### config.mk
export PLATFORM = ihp-sg13g2
export DESIGN_NAME = key_debounce_multi
export DESIGN_NICKNAME = d
export VERILOG_FILES = /design/src/rtl/key_pkg.sv /design/src/rtl/key_debounce_ch.sv /design/src/rtl/key_debounce_multi.sv
export SDC_FILE = /design/constraint.sdc
export NUM_CORES = 1
export LEC_CHECK = 0
export BUFFER_PORTS_ARGS = -buffer_cell sg13g2_buf_1
export CAP_MARGIN = 25
export CORE_ASPECT_RATIO = 0.9
export CORE_UTILIZATION = 40
export CTS_CLUSTER_SIZE = 8
export DETAILED_ROUTE_END_ITERATION = 8
export PLACE_DENSITY_LB_ADDON = 0.12
export SKIP_CTS_REPAIR_TIMING = 1
export SLEW_MARGIN = 20
export SYNTH_ARGS = -nofsm -noshare
export SYNTH_HDL_FRONTEND = slang
export SYNTH_SLANG_ARGS = --single-unit
export TNS_END_PERCENT = 30
### constraint.sdc
create_clock -name clk -period 2.3 [get_ports clk]
set_input_delay 0.23 -clock clk [delete_from_list [all_inputs] [get_ports clk]]
set_output_delay 0.23 -clock clk [all_outputs]
set_load 0.03 [all_outputs]
### src/rtl/key_pkg.sv
`default_nettype none
// ============================================================================
// Package  : key_pkg
// Brief    : Shared constants, event encoding and width helpers for the keypad
//            debouncer and its downstream consumers.
// Revision : 1.0 - initial release
// ============================================================================
package key_pkg;

    localparam int KEY_N_DEFAULT = 16;

    typedef enum logic [1:0] {
        EVT_NONE    = 2'd0,
        EVT_PRESS   = 2'd1,
        EVT_RELEASE = 2'd2,
        EVT_REPEAT  = 2'd3
    } key_evt_e;

    // Counter width that never collapses to zero bits for tiny ranges.
    function automatic int clog2_min1(input int value);
        return (value <= 2) ? 1 : $clog2(value);
    endfunction

endpackage
`default_nettype wire

### src/rtl/key_debounce_ch.sv
`default_nettype none
// ============================================================================
// Module   : key_debounce_ch
// Brief    : One key channel: 2-FF sync, tick-sampled stability filter,
//            registered press/release pulses and auto-repeat generator.
// Revision : 1.0 - initial release
// ============================================================================
module key_debounce_ch
    import key_pkg::*;
#(
    parameter int STABLE_N     = 3,
    parameter int ACTIVE_LOW   = 1,
    parameter int REPEAT_EN    = 1,
    parameter int HOLD_TICKS   = 500,
    parameter int REPEAT_TICKS = 100
) (
    input  logic clk,
    input  logic rstn,
    input  logic i_key,
    input  logic i_tick,
    output logic o_level,
    output logic o_press,
    output logic o_release,
    output logic o_repeat
);

    localparam int              c_DW         = clog2_min1(STABLE_N + 1);
    localparam logic [c_DW-1:0] c_DIS_LAST   = c_DW'(STABLE_N - 1);
    localparam logic            c_IDLE_RAW   = (ACTIVE_LOW != 0);

    logic [1:0]      r_sync;
    logic            w_sample;
    logic            r_level;
    logic            r_level_d;
    logic [c_DW-1:0] r_dis_cnt;
    logic            w_level_nxt;
    logic [c_DW-1:0] w_dis_nxt;
    logic            r_press;
    logic            r_release;

    always_ff @(posedge clk or negedge rstn) begin
        if (!rstn) begin
            r_sync <= {2{c_IDLE_RAW}};
        end else begin
            r_sync <= {r_sync[0], i_key};
        end
    end

    assign w_sample = r_sync[1] ^ c_IDLE_RAW;

    always_comb begin
        w_level_nxt = r_level;
        w_dis_nxt   = r_dis_cnt;
        if (i_tick) begin
            if (w_sample == r_level) begin
                w_dis_nxt = '0;
            end else if (r_dis_cnt == c_DIS_LAST) begin
                w_level_nxt = w_sample;
                w_dis_nxt   = '0;
            end else begin
                w_dis_nxt = r_dis_cnt + c_DW'(1);
            end
        end
    end

    always_ff @(posedge clk or negedge rstn) begin
        if (!rstn) begin
            r_level   <= 1'b0;
            r_level_d <= 1'b0;
            r_dis_cnt <= '0;
            r_press   <= 1'b0;
            r_release <= 1'b0;
        end else begin
            r_level   <= w_level_nxt;
            r_level_d <= r_level;
            r_dis_cnt <= w_dis_nxt;
            r_press   <= r_level & ~r_level_d;
            r_release <= ~r_level & r_level_d;
        end
    end

    assign o_level   = r_level;
    assign o_press   = r_press;
    assign o_release = r_release;

    generate
        if (REPEAT_EN != 0) begin : g_rep
            localparam int              c_HW          = clog2_min1(HOLD_TICKS + 1);
            localparam logic [c_HW-1:0] c_HOLD_LAST   = c_HW'(HOLD_TICKS - 1);
            localparam logic [c_HW-1:0] c_HOLD_RELOAD = c_HW'(HOLD_TICKS - REPEAT_TICKS);

            logic [c_HW-1:0] r_hold_cnt;
            logic            r_rep_evt;
            logic            r_repeat;

            // The event is delayed one extra clk so repeats line up with the press pulse timing.
            always_ff @(posedge clk or negedge rstn) begin
                if (!rstn) begin
                    r_hold_cnt <= '0;
                    r_rep_evt  <= 1'b0;
                    r_repeat   <= 1'b0;
                end else begin
                    r_rep_evt <= 1'b0;
                    r_repeat  <= r_rep_evt;
                    if (!w_level_nxt) begin
                        r_hold_cnt <= '0;
                    end else if (i_tick && r_level) begin
                        if (r_hold_cnt == c_HOLD_LAST) begin
                            r_hold_cnt <= c_HOLD_RELOAD;
                            r_rep_evt  <= 1'b1;
                        end else begin
                            r_hold_cnt <= r_hold_cnt + c_HW'(1);
                        end
                    end
                end
            end

            assign o_repeat = r_repeat;
        end else begin : g_no_rep
            assign o_repeat = 1'b0;
        end
    endgenerate

endmodule
`default_nettype wire

### src/rtl/key_debounce_multi.sv
`default_nettype none
// ============================================================================
// Module   : key_debounce_multi
// Brief    : N-channel keypad debouncer with shared sample tick, priority key
//            code and multi-press flag.
// Revision : 1.0 - initial release
// ============================================================================
module key_debounce_multi
    import key_pkg::*;
#(
    parameter int N_KEYS       = KEY_N_DEFAULT,
    parameter int TICK_DIV     = 1000,
    parameter int STABLE_N     = 3,
    parameter int ACTIVE_LOW   = 1,
    parameter int REPEAT_EN    = 1,
    parameter int HOLD_TICKS   = 500,
    parameter int REPEAT_TICKS = 100
) (
    input  logic                          clk,
    input  logic                          rstn,
    input  logic [N_KEYS-1:0]             key_in,
    output logic [N_KEYS-1:0]             key_level,
    output logic [N_KEYS-1:0]             press_pulse,
    output logic [N_KEYS-1:0]             release_pulse,
    output logic [N_KEYS-1:0]             repeat_pulse,
    output logic                          key_valid,
    output logic [clog2_min1(N_KEYS)-1:0] key_code,
    output logic                          multi_press
);

    localparam int              c_TW        = clog2_min1(TICK_DIV);
    localparam int              c_CW        = clog2_min1(N_KEYS);
    localparam int              c_PW        = clog2_min1(N_KEYS + 1);
    localparam logic [c_TW-1:0] c_TICK_LAST = c_TW'(TICK_DIV - 1);

    logic [c_TW-1:0]   r_tick_cnt;
    logic              w_tick;
    logic [N_KEYS-1:0] w_evt;
    logic [c_PW-1:0]   w_pop;
    logic              r_multi;

    always_ff @(posedge clk or negedge rstn) begin
        if (!rstn) begin
            r_tick_cnt <= '0;
        end else if (w_tick) begin
            r_tick_cnt <= '0;
        end else begin
            r_tick_cnt <= r_tick_cnt + c_TW'(1);
        end
    end

    assign w_tick = (r_tick_cnt == c_TICK_LAST);

    generate
        for (genvar gi = 0; gi < N_KEYS; gi++) begin : g_ch
            key_debounce_ch #(
                .STABLE_N     (STABLE_N),
                .ACTIVE_LOW   (ACTIVE_LOW),
                .REPEAT_EN    (REPEAT_EN),
                .HOLD_TICKS   (HOLD_TICKS),
                .REPEAT_TICKS (REPEAT_TICKS)
            ) u_ch (
                .clk       (clk),
                .rstn      (rstn),
                .i_key     (key_in[gi]),
                .i_tick    (w_tick),
                .o_level   (key_level[gi]),
                .o_press   (press_pulse[gi]),
                .o_release (release_pulse[gi]),
                .o_repeat  (repeat_pulse[gi])
            );
        end
    endgenerate

    assign w_evt     = press_pulse | repeat_pulse;
    assign key_valid = |w_evt;

    // Scan downward so the lowest active index is the last one written.
    always_comb begin
        key_code = '0;
        for (int i = N_KEYS - 1; i >= 0; i--) begin
            if (w_evt[i]) begin
                key_code = c_CW'(i);
            end
        end
    end

    always_comb begin
        w_pop = '0;
        for (int i = 0; i < N_KEYS; i++) begin
            w_pop = w_pop + c_PW'(key_level[i]);
        end
    end

    always_ff @(posedge clk or negedge rstn) begin
        if (!rstn) begin
            r_multi <= 1'b0;
        end else begin
            r_multi <= (w_pop > c_PW'(1));
        end
    end

    assign multi_press = r_multi;

endmodule
`default_nettype wire
==> results of run 1 <==
power by group through the flow:
stage               sequential, mW  clock, mW  combinational, mW
CTS                           7.43       4.84              0.123
global route                  7.43       5.04              0.135
global placement              7.49          0              0.123
floorplan                     7.49          0             0.0158
finish                        7.43       4.76              0.119
detailed placement            7.49          0              0.123
worst max-delay path, delay by kind of cell, from the launching register on:
family / cells / cell delay (ns)
buf+inv: 2 / 0.41
xor+xnor: 1 / 0.13
simple gates: 4 / 0.81
flops: 1 / 0.21
mux: 1 / 0.29
metrics by stage:
step,hold slack (ns),utilization,area [µm²],power [mW]
detailed placement,0.184,0.413,28200,7.61
CTS,0.0104,0.447,30400,12.4
global placement,0.184,0.413,28200,7.61
floorplan,0.184,-,27800,7.51
global route,0.0234,0.447,30400,12.6
finish,0.0698,0.447,30400,12.3
path summary, 6_finish.rpt:
kind | slack [ns] | depth (start not counted) | endpoint
min reg2reg | 0.19 | 0 | g_ch[0].u_ch.r_sync[1]$_DFF_PN1_
max | 0.34 | 8 | g_ch[8].u_ch.g_rep.r_hold_cnt[7]$_DFFE_PN0P_
min in group asynchronous | 0.46 | 2 | g_ch[4].u_ch.g_rep.r_hold_cnt[0]$_DFFE_PN0P_
min | 0.07 | 2 | g_ch[6].u_ch.r_sync[0]$_DFF_PN1_
max in group asynchronous | 1.30 | 4 | g_ch[0].u_ch.r_dis_cnt[1]$_DFFE_PN0P_
max reg2reg | 0.34 | 8 | g_ch[8].u_ch.g_rep.r_hold_cnt[7]$_DFFE_PN0P_
Yosys cell counts:
cell type / count / area share
dfrbpq_1: 315 / 0.55
nor2_1: 179 / 0.047
buf_1: 145 / 0.038
o21ai_1: 139 / 0.045
inv_1: 138 / 0.027
nand3_1: 80 / 0.026
nand2_1: 70 / 0.018
xnor2_1: 69 / 0.036
nor3_1: 66 / 0.022
nand4_1: 65 / 0.025
a21oi_1: 52 / 0.017
nor2b_1: 42 / 0.014
xor2_1: 40 / 0.021
and2_1: 38 / 0.012
nand2b_1: 37 / 0.012
a22oi_1: 30 / 0.012
or2_1: 24 / 0.0078
mux2_1: 20 / 0.013
nor4_1: 17 / 0.0066
a21o_1: 13 / 0.0059
buf_2: 13 / 0.0042
and3_1: 12 / 0.0055
nand3b_1: 12 / 0.0055
or3_1: 10 / 0.0046
and4_1: 9 / 0.0047
or4_1: 7 / 0.0036
buf_4: 6 / 0.0031
a21oi_2: 3 / 0.0016
buf_8: 3 / 0.0025
nor3_2: 3 / 0.0018
nor4_2: 3 / 0.0023
a221oi_1: 2 / 0.0010
nor2_2: 1 / 0.00039
state kept, by name, summed over array words and instances, names as in the netlist:
| signal | cells |
|---|---|
| g_ch.u_ch.g_rep.r_hold_cnt | 144 |
| g_ch.u_ch.r_dis_cnt | 32 |
| g_ch.u_ch.r_sync | 32 |
| g_ch.u_ch.g_rep.r_rep_evt | 16 |
| g_ch.u_ch.o_level | 16 |
| g_ch.u_ch.o_press | 16 |
| g_ch.u_ch.o_release | 16 |
| g_ch.u_ch.o_repeat | 16 |
| g_ch.u_ch.r_level_d | 16 |
| r_tick_cnt | 10 |
| multi_press | 1 |
per-layer routing:
metal,wire [µm],vias up
Metal1,-,5941
Metal2,23400,4991
Metal3,22500,91
Metal4,386,0
Metal5,0,-
cell families (layout without fill, tap and decap cells):
group                     after synthesis  after routing  synth area share
xor gates and xnor gates              109            109            0.0568
buffers and inverters                 305            408            0.0747
DFF                                   315            315             0.554
and+or+nand+nor                       675            675             0.219
muxes                                  20             20            0.0130
AOI/OAI and AO/OA                     239            239            0.0825
cells in the final DEF (no fill, tap or decap), types with 7 or more instances in the layout:
master and n:
dfrbpq_1 315, buf_1 201, nor2_1 179, o21ai_1 139, inv_1 138, nand3_1 80
nand2_1 70, xnor2_1 69, nor3_1 66, nand4_1 65, a21oi_1 52, buf_16 50
nor2b_1 42, xor2_1 40, and2_1 38, nand2b_1 37, a22oi_1 30, or2_1 24
mux2_1 20, nor4_1 17, buf_2 16, a21o_1 13, nand3b_1 12, and3_1 12
or3_1 10, and4_1 9, or4_1 7
area by class of cell:
| cell class | count | area share |
|---|---|---|
| clock buffers | 50 | 0.0745 |
| repair buffers | 220 | 0.0544 |
| flip-flops and latches | 315 | 0.507 |
| multi-input cells | 1043 | 0.339 |
| inverters | 138 | 0.0247 |
==> impl_summary.md, run 1 <==
Outcome
The flow ran to the end, and the final reports show no timing, DRC or antenna violations.

Detailed routing
The number of remaining DRC errors is 0. The first TritonRoute pass finished after 4 iterations. The detailed router's first-iteration violation count is 419. The routed layout has 11,000 vias. Using the TritonRoute via totals, the vias-per-cell ratio works out to 6.24.

The number of nets with antenna violations after detailed routing is 0. Dividing the detail-routed wire length by the instance count gives 26.2 µm. The routed design has 46,300 µm of wire.

Logic synthesis
The synthesis warning total is 1. The number of instances in the synthesized netlist is 1,663. The net count of the mapped netlist is 1,681. The synthesized netlist contains 33 unique library cells. The share of synthesized area occupied by flip-flops and latches is 0.554. Averaged over all synthesized cells, the footprint is between 15 and 20 µm².

In this run the cell area of the synthesized design comes to 27,800 µm². The count of state elements after synthesis is 315.

Placed design
The wire-length estimate of the detail-placed layout is 35,200 µm. Counting tap cells, the placed design contains a total of 1,716 instances. The global placement routability congestion is 0.487. The count of buffers added on input and output ports is 87.

The post-placement worst setup slack is 0.343 ns.

Timing
The post-route minimum period is 1.96 ns. The transition at the pin with the smallest max-transition slack is 0.418 ns. The summed negative setup slack over all endpoints is 0 ns. The upper clock frequency limit is 509 MHz. For the final database, setup skew stands at 0.00697 ns. Setup violations remaining at the end of the flow were counted as 0. The number of max-slew violations in the final report came to 0. The number of max-fanout violations in the final report is 0. Setup repair after global routing left no endpoint under its margin.

The worst pin sits at a relative slew slack of 0.833. The number of hold violations in the final report was 0. Dividing the final minimum period by the clock period gives 0.854.

The smallest setup slack after layout is 0.336 ns.

Floorplanning
The height of the chip is 285 µm. The core region area is slightly below 70,000 µm². The initial core utilization is 0.408. The floorplan die area is 89,300 µm². The floorplan has 65 rows.

During I/O placement, the number of pins put on the boundary was 88. The die is 313 µm wide. The flow inserted 0 tap cells.

CTS
The clock tree root buffer cell is buf_16. TritonCTS built the clock tree. The later-pin clock latency in the skew report is 0.27 ns.

The number of clock buffers added by TritonCTS is 49. After clock tree synthesis, the clock-pin slew on the worst setup and hold paths is about 0.020 ns. The total number of H-tree levels is 3. The largest buffer count on any clock path is 3. The number of clock sinks is 315.

Setup path
The required time at the worst-slack endpoint is 2.44 ns. In this run the worst path has a maximum fanout of 8. The maximum cell stage delay along the critical path is 0.38 ns. The kind of start point of the critical path is a register. The critical path goes through nand3_1, nor4_2, buf_2, buf_1, mux2_1, nor3_1, xnor2_1, nor2_1.

Data on the critical path arrives at its endpoint at roughly 2.1 ns. STA classifies the critical path endpoint as a register. The worst setup path is of the register to register kind.

In this run the critical register-to-register path is launched from r_tick_cnt[5]$_DFF_PN0_. Among all stages on the critical path, the largest delay is contributed by nor4_2. The beginning of the critical path is r_tick_cnt[5]$_DFF_PN0_.

Final layout
The register area is 15,400 µm². The fraction of layout instances using a drive strength above 1 is 0.0447. The finished layout holds 1,766 standard cells, fillers aside. Fill cells in the final layout number 4,011. From synthesis to final layout, the design area changed by 9.32%. The net count reported at finish is 1,785. The number of antenna repair diodes is 0. The area of combinational cells with multiple inputs is 10,300 µm².

Power
The ratio of total power to cell area is approximately 400 nW/µm². The switching power is between 1.5 and 2 mW. For this design the static power due to leakage is 2510 nW. Across the VDD grid, the largest voltage drop is around 5.3 mV. Cell internal power was estimated by the tool at approximately 11 mW. The switching fraction of total power is 0.138. The share of total power dissipated in sequential elements is 0.604.

The part of the total power dissipated in combinational logic is 0.010. The share of total power dissipated in the clock network is 0.387.

Hold path
The path class of the lowest-slack min-delay path is primary input to register. The critical hold path startpoint is key_in[6].

Global routing
The Metal3 routing resource usage after global routing is 0.121. The number of global-route vias before repair came to 11,600. The final global-route overflow total is 0. The layer with the highest usage is Metal2. The Metal2 track utilization from global routing is 0.153. The Metal4 global-route usage is 0. Entering global routing, the biggest net connects 9 pins. The wire length of the first global-routing pass is 74,000 µm. The number of antenna violations at the first check in global routing is 0.

Across every metal layer, demand over resource in global routing totals 0.0678.

Job
The max capacitance violation total is 0.
Power figures use the tool's default switching activity.
==> run 2: changes to the inputs <==
Settings changed: BUFFER_PORTS_ARGS -buffer_cell sg13g2_buf_1 to -buffer_cell sg13g2_buf_2.
==> run 2 against run 1 <==
Effect of this change: flip-flop and latch count is the same; cell count shrank 0.28%; hold slack lost 0.0011 ns; utilization grew 0.14 points; die area is the same; highest routed layer is now Metal5; critical path type unchanged; critical path depth is the same; critical endpoint is now g_ch[1].u_ch.g_rep.r_rep_evt$_DFF_PN0_.
==> impl_summary.md, run 2 (synthesized netlist as in run 1, its figures left out) <==
Global routing
The wire length of the first global-routing pass was 73,600 µm (was 74,000 µm). The all-layer global routing usage was 0.0677 (was 0.0678). The final global-route overflow total is 0 (unchanged). The largest net degree at the start of global routing was 9 (unchanged).

The number of global-route vias before repair is 11,500 (was 11,600). The number of antenna violations at the first check in global routing is 0 (unchanged).

Floorplanning
The initial core utilization came to 0.408 (unchanged). The number of tapcells was 0 (unchanged). The height of the chip is 285 µm (unchanged). The core region area is 68,200 µm² (unchanged). The number of top-level pins is 88 (unchanged). The number of rows in the core area came to 65 (unchanged). The horizontal die dimension is 313 µm (unchanged). The floorplan die area was 89,300 µm² (unchanged).

Final layout
The number of antenna repair diodes is 0 (unchanged). Registers with the most flip-flops: g_ch.u_ch.g_rep.r_hold_cnt: 144 flops, g_ch.u_ch.r_dis_cnt: 32 flops, g_ch.u_ch.r_sync: 32 flops (unchanged). The net count reported at finish is 1,780 (was 1,785). The most frequent standard cell in the layout excluding fill and tap cells is dfrbpq_1 (unchanged). The fraction of layout instances using a drive strength above 1 was 0.0914 (was 0.0447).

Leading cell types in the layout, fill and taps excluded: 315 x dfrbpq_1, 179 x nor2_1, 139 x o21ai_1 (was 315 x dfrbpq_1, 201 x buf_1, 179 x nor2_1). The largest register by flop count is g_ch.u_ch.g_rep.r_hold_cnt (unchanged). The synthesis-to-finish area growth was 9.66% (was 9.32%). The number of flip-flops in the largest register was 144 (unchanged).

Outcome
Status: complete, no violations (unchanged).

Setup path
The largest fanout on the critical path is 8 (unchanged). The cell with the largest stage delay on the worst path is nand4_1 (was nor4_2). The maximum cell stage delay along the critical path is 0.25 ns (was 0.38 ns). The beginning of the critical path is r_tick_cnt[0]$_DFF_PN0_ (was r_tick_cnt[5]$_DFF_PN0_). The kind of critical path is register to register (unchanged).

The data arrival time of the worst path was 1.96 ns (was 2.11 ns). The required time at the worst-slack endpoint is 2.44 ns (about the same). The capturing element type of the critical path is a register (unchanged). The kind of start point of the critical path is a register (unchanged). The startpoint of the worst register-to-register path is r_tick_cnt[0]$_DFF_PN0_ (was r_tick_cnt[5]$_DFF_PN0_). Cell chain of the critical path: nand3_1, nor4_2, buf_4, buf_1, buf_1, nand4_1, nor4_2, nor2b_1 (was nand3_1, nor4_2, buf_2, buf_1, mux2_1, nor3_1, xnor2_1, nor2_1).

Timing
The headroom to the max-slew limit was 0.857 (was 0.833). The transition at the pin with the smallest max-transition slack is 0.358 ns (was 0.418 ns). The upper clock frequency limit was 551 MHz (was 509 MHz). The clock skew after layout is 0.00624 ns (was 0.00697 ns). The number of hold violations in the final report is 0 (unchanged). The smallest setup slack after layout is 0.486 ns (was 0.336 ns). Unrepaired setup endpoints after global routing: false (unchanged). The worst hold slack after final layout was 0.0687 ns (was 0.0698 ns). The final period utilization is 0.789 (was 0.854). The post-route minimum period is 1.81 ns (was 1.96 ns).

The number of max-slew violations in the final report came to 0 (unchanged). The summed negative setup slack over all endpoints is 0 ns (unchanged). The number of max-fanout violations in the final report is 0 (unchanged).

The final count of negative-setup-slack endpoints is 0 (unchanged).

CTS
The total number of H-tree levels is 3 (unchanged). The later-pin clock latency in the skew report is 0.27 ns (about the same). The largest buffer count on any clock path is 3 (unchanged). The register clock-pin slew on the reported worst setup and hold paths came to 0.02 ns (about the same). The TritonCTS buffer count is 49 (unchanged). The number of clock sinks is 315 (unchanged). The TritonCTS clock tree is built (unchanged). The clock tree root buffer cell is buf_16 (unchanged).

Detailed routing
The detailed router's first-iteration violation count is 436 (was 419). The mean routed wirelength per cell is 26.2 µm (about the same). The count of TritonRoute iterations in the first routing pass was 4 (unchanged). The number of remaining DRC errors was 0 (unchanged). The overall via count from detail_route was 11,000 (about the same). The detailed-route vias per instance is 6.23 (was 6.24). The number of nets with antenna violations after detailed routing was 0 (unchanged). The overall routed net length was 46,200 µm (was 46,300 µm).

Placed design
The HPWL after detailed placement is 35,200 µm (about the same). The post-placement worst setup slack came to 0.476 ns (was 0.343 ns). The global placement routability congestion came to 0.489 (was 0.487). The port buffer count is 87 (unchanged).

Power
The worst supply voltage drop on vdd is 4.72 mV (was 5.30 mV). The total power after layout was 12.3 mW (about the same). The ratio of total power to cell area is 403 nW/µm² (was 404 nW/µm²). The total leakage power is 2510 nW (about the same).

Hold path
The critical hold path startpoint is key_in[8] (was key_in[6]). The path class of the lowest-slack min-delay path is primary input to register (unchanged).

Job
The max capacitance violation total is 0 (unchanged).
==> run 2: through the flow <==
stage,util,instances,instance area (µm²)
after floorplan,-,1663,27800
after global placement,0.415,1711,28300
after detailed placement,0.415,1711,28300
after CTS,0.448,1761,30500
after global routing,0.448,1761,30500
final,0.448,1761,30500
==> run 2: area by class of cell <==
cell class,count,area (µm²)
multi-input cells,1043,10300
clock buffers,50,2270
flip-flops and latches,315,15400
fillers,4005,37600
inverters,138,751
repair buffers,215,1750
==> run 2: final timing paths <==
path / slack (ns) / end / cells past startpoint
setup reg to reg: 0.49 / g_ch[1].u_ch.g_rep.r_rep_evt$_DFF_PN0_ / 8
min in group asynchronous: 0.38 / g_ch[4].u_ch.g_rep.r_hold_cnt[1]$_DFFE_PN0P_ / 2
hold / removal: 0.07 / g_ch[8].u_ch.r_sync[0]$_DFF_PN1_ / 2
max in group asynchronous: 1.33 / g_ch[14].u_ch.g_rep.r_hold_cnt[6]$_DFFE_PN0P_ / 4
hold reg to reg: 0.19 / g_ch[15].u_ch.o_repeat$_DFF_PN0_ / 0
setup / recovery: 0.49 / g_ch[1].u_ch.g_rep.r_rep_evt$_DFF_PN0_ / 8
==> run 2: where the power goes <==
group | total [mW] | internal [mW] | switching [mW]
clock | 4.76 | 3.16 | 1.60
sequential | 7.43 | 7.42 | 0.0131
combinational | 0.120 | 0.0311 | 0.0886
==> run 2: critical path: cells and delay by family (launching register included) <==
family,cells,cell delay (ns)
buf+inv,3,0.50
flops,1,0.22
simple gates,5,0.97
==> run 2: per-layer routing <==
metal / track usage / routed length [µm]
Metal3: 0.119 / 22200
Metal5: 0 / 3
Metal4: 0 / 555
Metal2: 0.155 / 23400
==> run 3: changes to the inputs <==
Settings changed: ABC_AREA from default to 1.
Clock period 2.3 ns to 1.8 ns, I/O delays scaled along.
==> run 3 against run 2 <==
Effect of this change: utilization increased by 0.79 points; hold slack gained 0.092 ns; sequential power is 28% higher; routed wire length is 3.1% lower; synthesized cell count is 2.6% lower; critical path depth grew 5; total power is 24% higher; largest cell class unchanged; largest power group unchanged.
==> impl_summary.md, run 3 <==
Final layout
The largest register by flop count is g_ch.u_ch.g_rep.r_hold_cnt (unchanged). The number of antenna repair diodes is 0 (unchanged). Leading cell types in the layout, fill and taps excluded: 314 x dfrbpq_1, 219 x inv_1, 168 x nand2_1 (was 315 x dfrbpq_1, 179 x nor2_1, 139 x o21ai_1). The number of flip-flops in the largest register is 144 (unchanged).

The fraction of layout instances using a drive strength above 1 is 0.121 (was 0.0914). Registers with the most flip-flops: g_ch.u_ch.g_rep.r_hold_cnt: 144 flops, g_ch.u_ch.r_dis_cnt: 32 flops, g_ch.u_ch.r_sync: 32 flops (unchanged). The final design utilization is 0.456 (was 0.448).

The synthesis-to-finish area growth was 12.8% (was 9.66%). The most frequent standard cell in the layout excluding fill and tap cells is dfrbpq_1 (unchanged). The net count reported at finish is 1,810 (was 1,780).

Timing
The number of max-slew violations in the final report came to 0 (unchanged). The headroom to the max-slew limit was 0.847 (was 0.857). Unrepaired setup endpoints after global routing: true (was false).

The upper clock frequency limit is 595 MHz (was 551 MHz). The final count of negative-setup-slack endpoints is 0 (unchanged). The post-route minimum period was 1.68 ns (was 1.81 ns). The number of max-fanout violations in the final report is 0 (unchanged). The final period utilization is 0.933 (was 0.789).

The transition at the pin with the smallest max-transition slack is 0.383 ns (was 0.358 ns). The clock skew after layout is 0.00871 ns (was 0.00624 ns). The number of hold violations in the final report is 0 (unchanged).

The smallest setup slack after layout is 0.120 ns (was 0.486 ns).

Global routing
The number of antenna violations at the first check in global routing is 0 (unchanged). The wire length of the first global-routing pass came to 70,300 µm (was 73,600 µm). The number of global-route vias before repair is 11,200 (was 11,500). The all-layer global routing usage is 0.0681 (was 0.0677). The final global-route overflow total is 0 (unchanged). The largest net degree at the start of global routing is 9 (unchanged).

Logic synthesis
The share of synthesized area occupied by flip-flops and latches is 0.584 (was 0.554). The net count of the mapped netlist was 1,637 (was 1,681). The most instantiated library cell after synthesis is dfrbpq_1 (unchanged). The cell accounting for the most synthesized area is dfrbpq_1 (unchanged). The number of instances in the synthesized netlist is 1,619 (was 1,663).

The average cell area after synthesis is 16.3 µm² (was 16.7 µm²). The count of different cell masters after synthesis is 32 (was 33). Most frequent cells after synthesis: 315 x dfrbpq_1, 219 x inv_1, 175 x nand2_1, 171 x nor2_1, 130 x a21oi_1 (was 315 x dfrbpq_1, 179 x nor2_1, 145 x buf_1, 139 x o21ai_1, 138 x inv_1). The leading register cell type out of synthesis is dfrbpq_1 (unchanged).

Largest cells by area after synthesis: dfrbpq_1 58%, nand2_1 4.8%, nor2_1 4.7% (was dfrbpq_1 55%, nor2_1 4.7%, o21ai_1 4.5%). The netlist area before placement is 26,400 µm² (was 27,800 µm²). The synthesis warning total is 1 (unchanged). The top-area cell type share of the netlist area came to 0.584 (was 0.554). The count of state elements after synthesis is 315 (unchanged).

CTS
The clock tree root buffer cell is buf_8 (was buf_16). The register clock-pin slew on the reported worst setup and hold paths came to 0.03 ns (was 0.02 ns). The TritonCTS buffer count came to 49 (unchanged).

The total number of H-tree levels came to 3 (unchanged). The later-pin clock latency in the skew report is 0.31 ns (was 0.27 ns). The TritonCTS clock tree is built (unchanged). The number of clock sinks came to 315 (unchanged). The largest buffer count on any clock path is 3 (unchanged).

Setup path
The capturing element type of the critical path is a register (unchanged). The maximum cell stage delay along the critical path was 0.20 ns (was 0.25 ns). The largest fanout on the critical path is 8 (unchanged). The data arrival time of the worst path was 1.86 ns (was 1.96 ns). The kind of critical path is register to register (unchanged).

The required time at the worst-slack endpoint is 1.98 ns (was 2.44 ns). The cell with the largest stage delay on the worst path is dfrbpq_1 (was nand4_1). Cell chain of the critical path: nand2_1, nor3_2, nand3_1, inv_4, buf_4, nand3_1, nand2_1, o21ai_1, nor2_2, inv_4, nand3_1, nand2_1, nor2_1 (was nand3_1, nor4_2, buf_4, buf_1, buf_1, nand4_1, nor4_2, nor2b_1). The kind of start point of the critical path is a register (unchanged).

Detailed routing
The count of TritonRoute iterations in the first routing pass is 6 (was 4). The number of remaining DRC errors is 0 (unchanged). The detailed-route vias per instance came to 5.99 (was 6.23). The total length of routed Metal3 wires is 20,700 µm (was 22,200 µm).

The detailed router's first-iteration violation count is 441 (was 436). The number of nets with antenna violations after detailed routing was 0 (unchanged). The Metal2 wire length is 23,800 µm (was 23,400 µm). The overall via count from detail_route came to 10,700 (was 11,000).

The total Metal4 wirelength after detailed routing was 274 µm (was 555 µm). The uppermost layer routed is Metal4 (was Metal5). The mean routed wirelength per cell is 25.0 µm (was 26.2 µm).

The overall routed net length is 44,800 µm (was 46,200 µm).

Floorplanning
The core region area is 65,400 µm² (was 68,200 µm²). The floorplan die area came to 85,300 µm² (was 89,300 µm²). The height of the chip is 279 µm (was 285 µm).

The number of top-level pins was 88 (unchanged). The initial core utilization is 0.404 (was 0.408). The horizontal die dimension is 306 µm (was 313 µm). The number of tapcells is 0 (unchanged). The number of rows in the core area came to 64 (was 65).

Placed design
The port buffer count is 87 (unchanged). The global placement routability congestion came to 0.459 (was 0.489). The HPWL after detailed placement is 34,300 µm (was 35,200 µm). The post-placement worst setup slack is 0.112 ns (was 0.476 ns).

Outcome
Status: complete, no violations (unchanged).

Power
The ratio of total power to cell area is 514 nW/µm² (was 403 nW/µm²). The worst supply voltage drop on vdd came to 16.1 mV (was 4.72 mV). The total leakage power is 2380 nW (was 2510 nW).

Job
The max capacitance violation total is 0 (unchanged).

Hold path
The path class of the lowest-slack min-delay path is primary input to asynchronous set/reset pin (was primary input to register).
## run 3: cell count changes after synthesis, sizes merged, moves of 20 or more
cell	before	now
mux2	20	0
nand2	70	180
and2	38	6
nand4	65	28
o21ai	139	117
a22oi	30	8
xor2	40	6
buf	167	97
a21oi	55	138
inv	138	229
nand2b	37	15
or2	24	1
## run 3: cell families after synthesis
logic type      after synthesis  synth area share
compound gates              270            0.0958
xor+xnor                     75            0.0412
flops                       315             0.584
simple gates                633             0.201
buf+inv                     326            0.0785
## run 3: report_power, final
group	internal (mW)	switching, mW	total (mW)
combinational	0.0601	0.113	0.173
clock	3.66	1.98	5.65
sequential	9.48	0.0141	9.49
total	13.2	2.11	15.3
## run 3: area by class of cell
class | instances | area [µm²]
Timing Repair Buffer | 219 | 2000
Fill cell | 3857 | 35600
Inverter | 229 | 1280
Multi-Input combinational cell | 978 | 9000
Clock buffer | 50 | 2070
Sequential cell | 315 | 15400
## run 3: worst paths after layout
kind	startpoint	to	slack (ns)	depth (start not counted)
max in group asynchronous	rstn	g_ch[15].u_ch.g_rep.r_rep_evt$_DFF_PN0_	1.01	4
max	r_tick_cnt[6]$_DFF_PN0_	g_ch[5].u_ch.g_rep.r_hold_cnt[3]$_DFFE_PN0P_	0.12	13
max reg2reg	r_tick_cnt[6]$_DFF_PN0_	g_ch[5].u_ch.g_rep.r_hold_cnt[3]$_DFFE_PN0P_	0.12	13
min	rstn	g_ch[8].u_ch.g_rep.r_hold_cnt[5]$_DFFE_PN0P_	0.16	1
min reg2reg	g_ch[7].u_ch.g_rep.r_rep_evt$_DFF_PN0_	g_ch[7].u_ch.o_repeat$_DFF_PN0_	0.19	0
min in group clk	g_ch[7].u_ch.g_rep.r_rep_evt$_DFF_PN0_	g_ch[7].u_ch.o_repeat$_DFF_PN0_	0.19	0
## run 3: stage by stage
step	cell area [µm²]	cells	power, mW	setup TNS [ns]	hold WS [ns]
after floorplan	26400	1619	9.58	0	0.184
after global placement	27400	1722	9.73	0	0.184
after detailed placement	27400	1722	9.73	0	0.184
after CTS	29400	1772	15.4	-0.0379	-0.0660
after global routing	29800	1791	15.7	-0.104	0.137
final	29800	1791	15.3	0	0.160
## run 3: critical path: cells and delay by family, from the launching register on
family / cells / cell delay (ns)
buffers and inverters: 3 / 0.34
AO/OA/AOI/OAI: 1 / 0.11
AND/OR/NAND/NOR: 9 / 0.88
flip-flops: 1 / 0.20
## run 3: per-layer routing
layer / vias to the layer above / global-route usage
Metal1: 5802 / -
Metal2: 4864 / 0.161
Metal3: 68 / 0.116
Metal4: 0 / 0
Metal5: - / 0
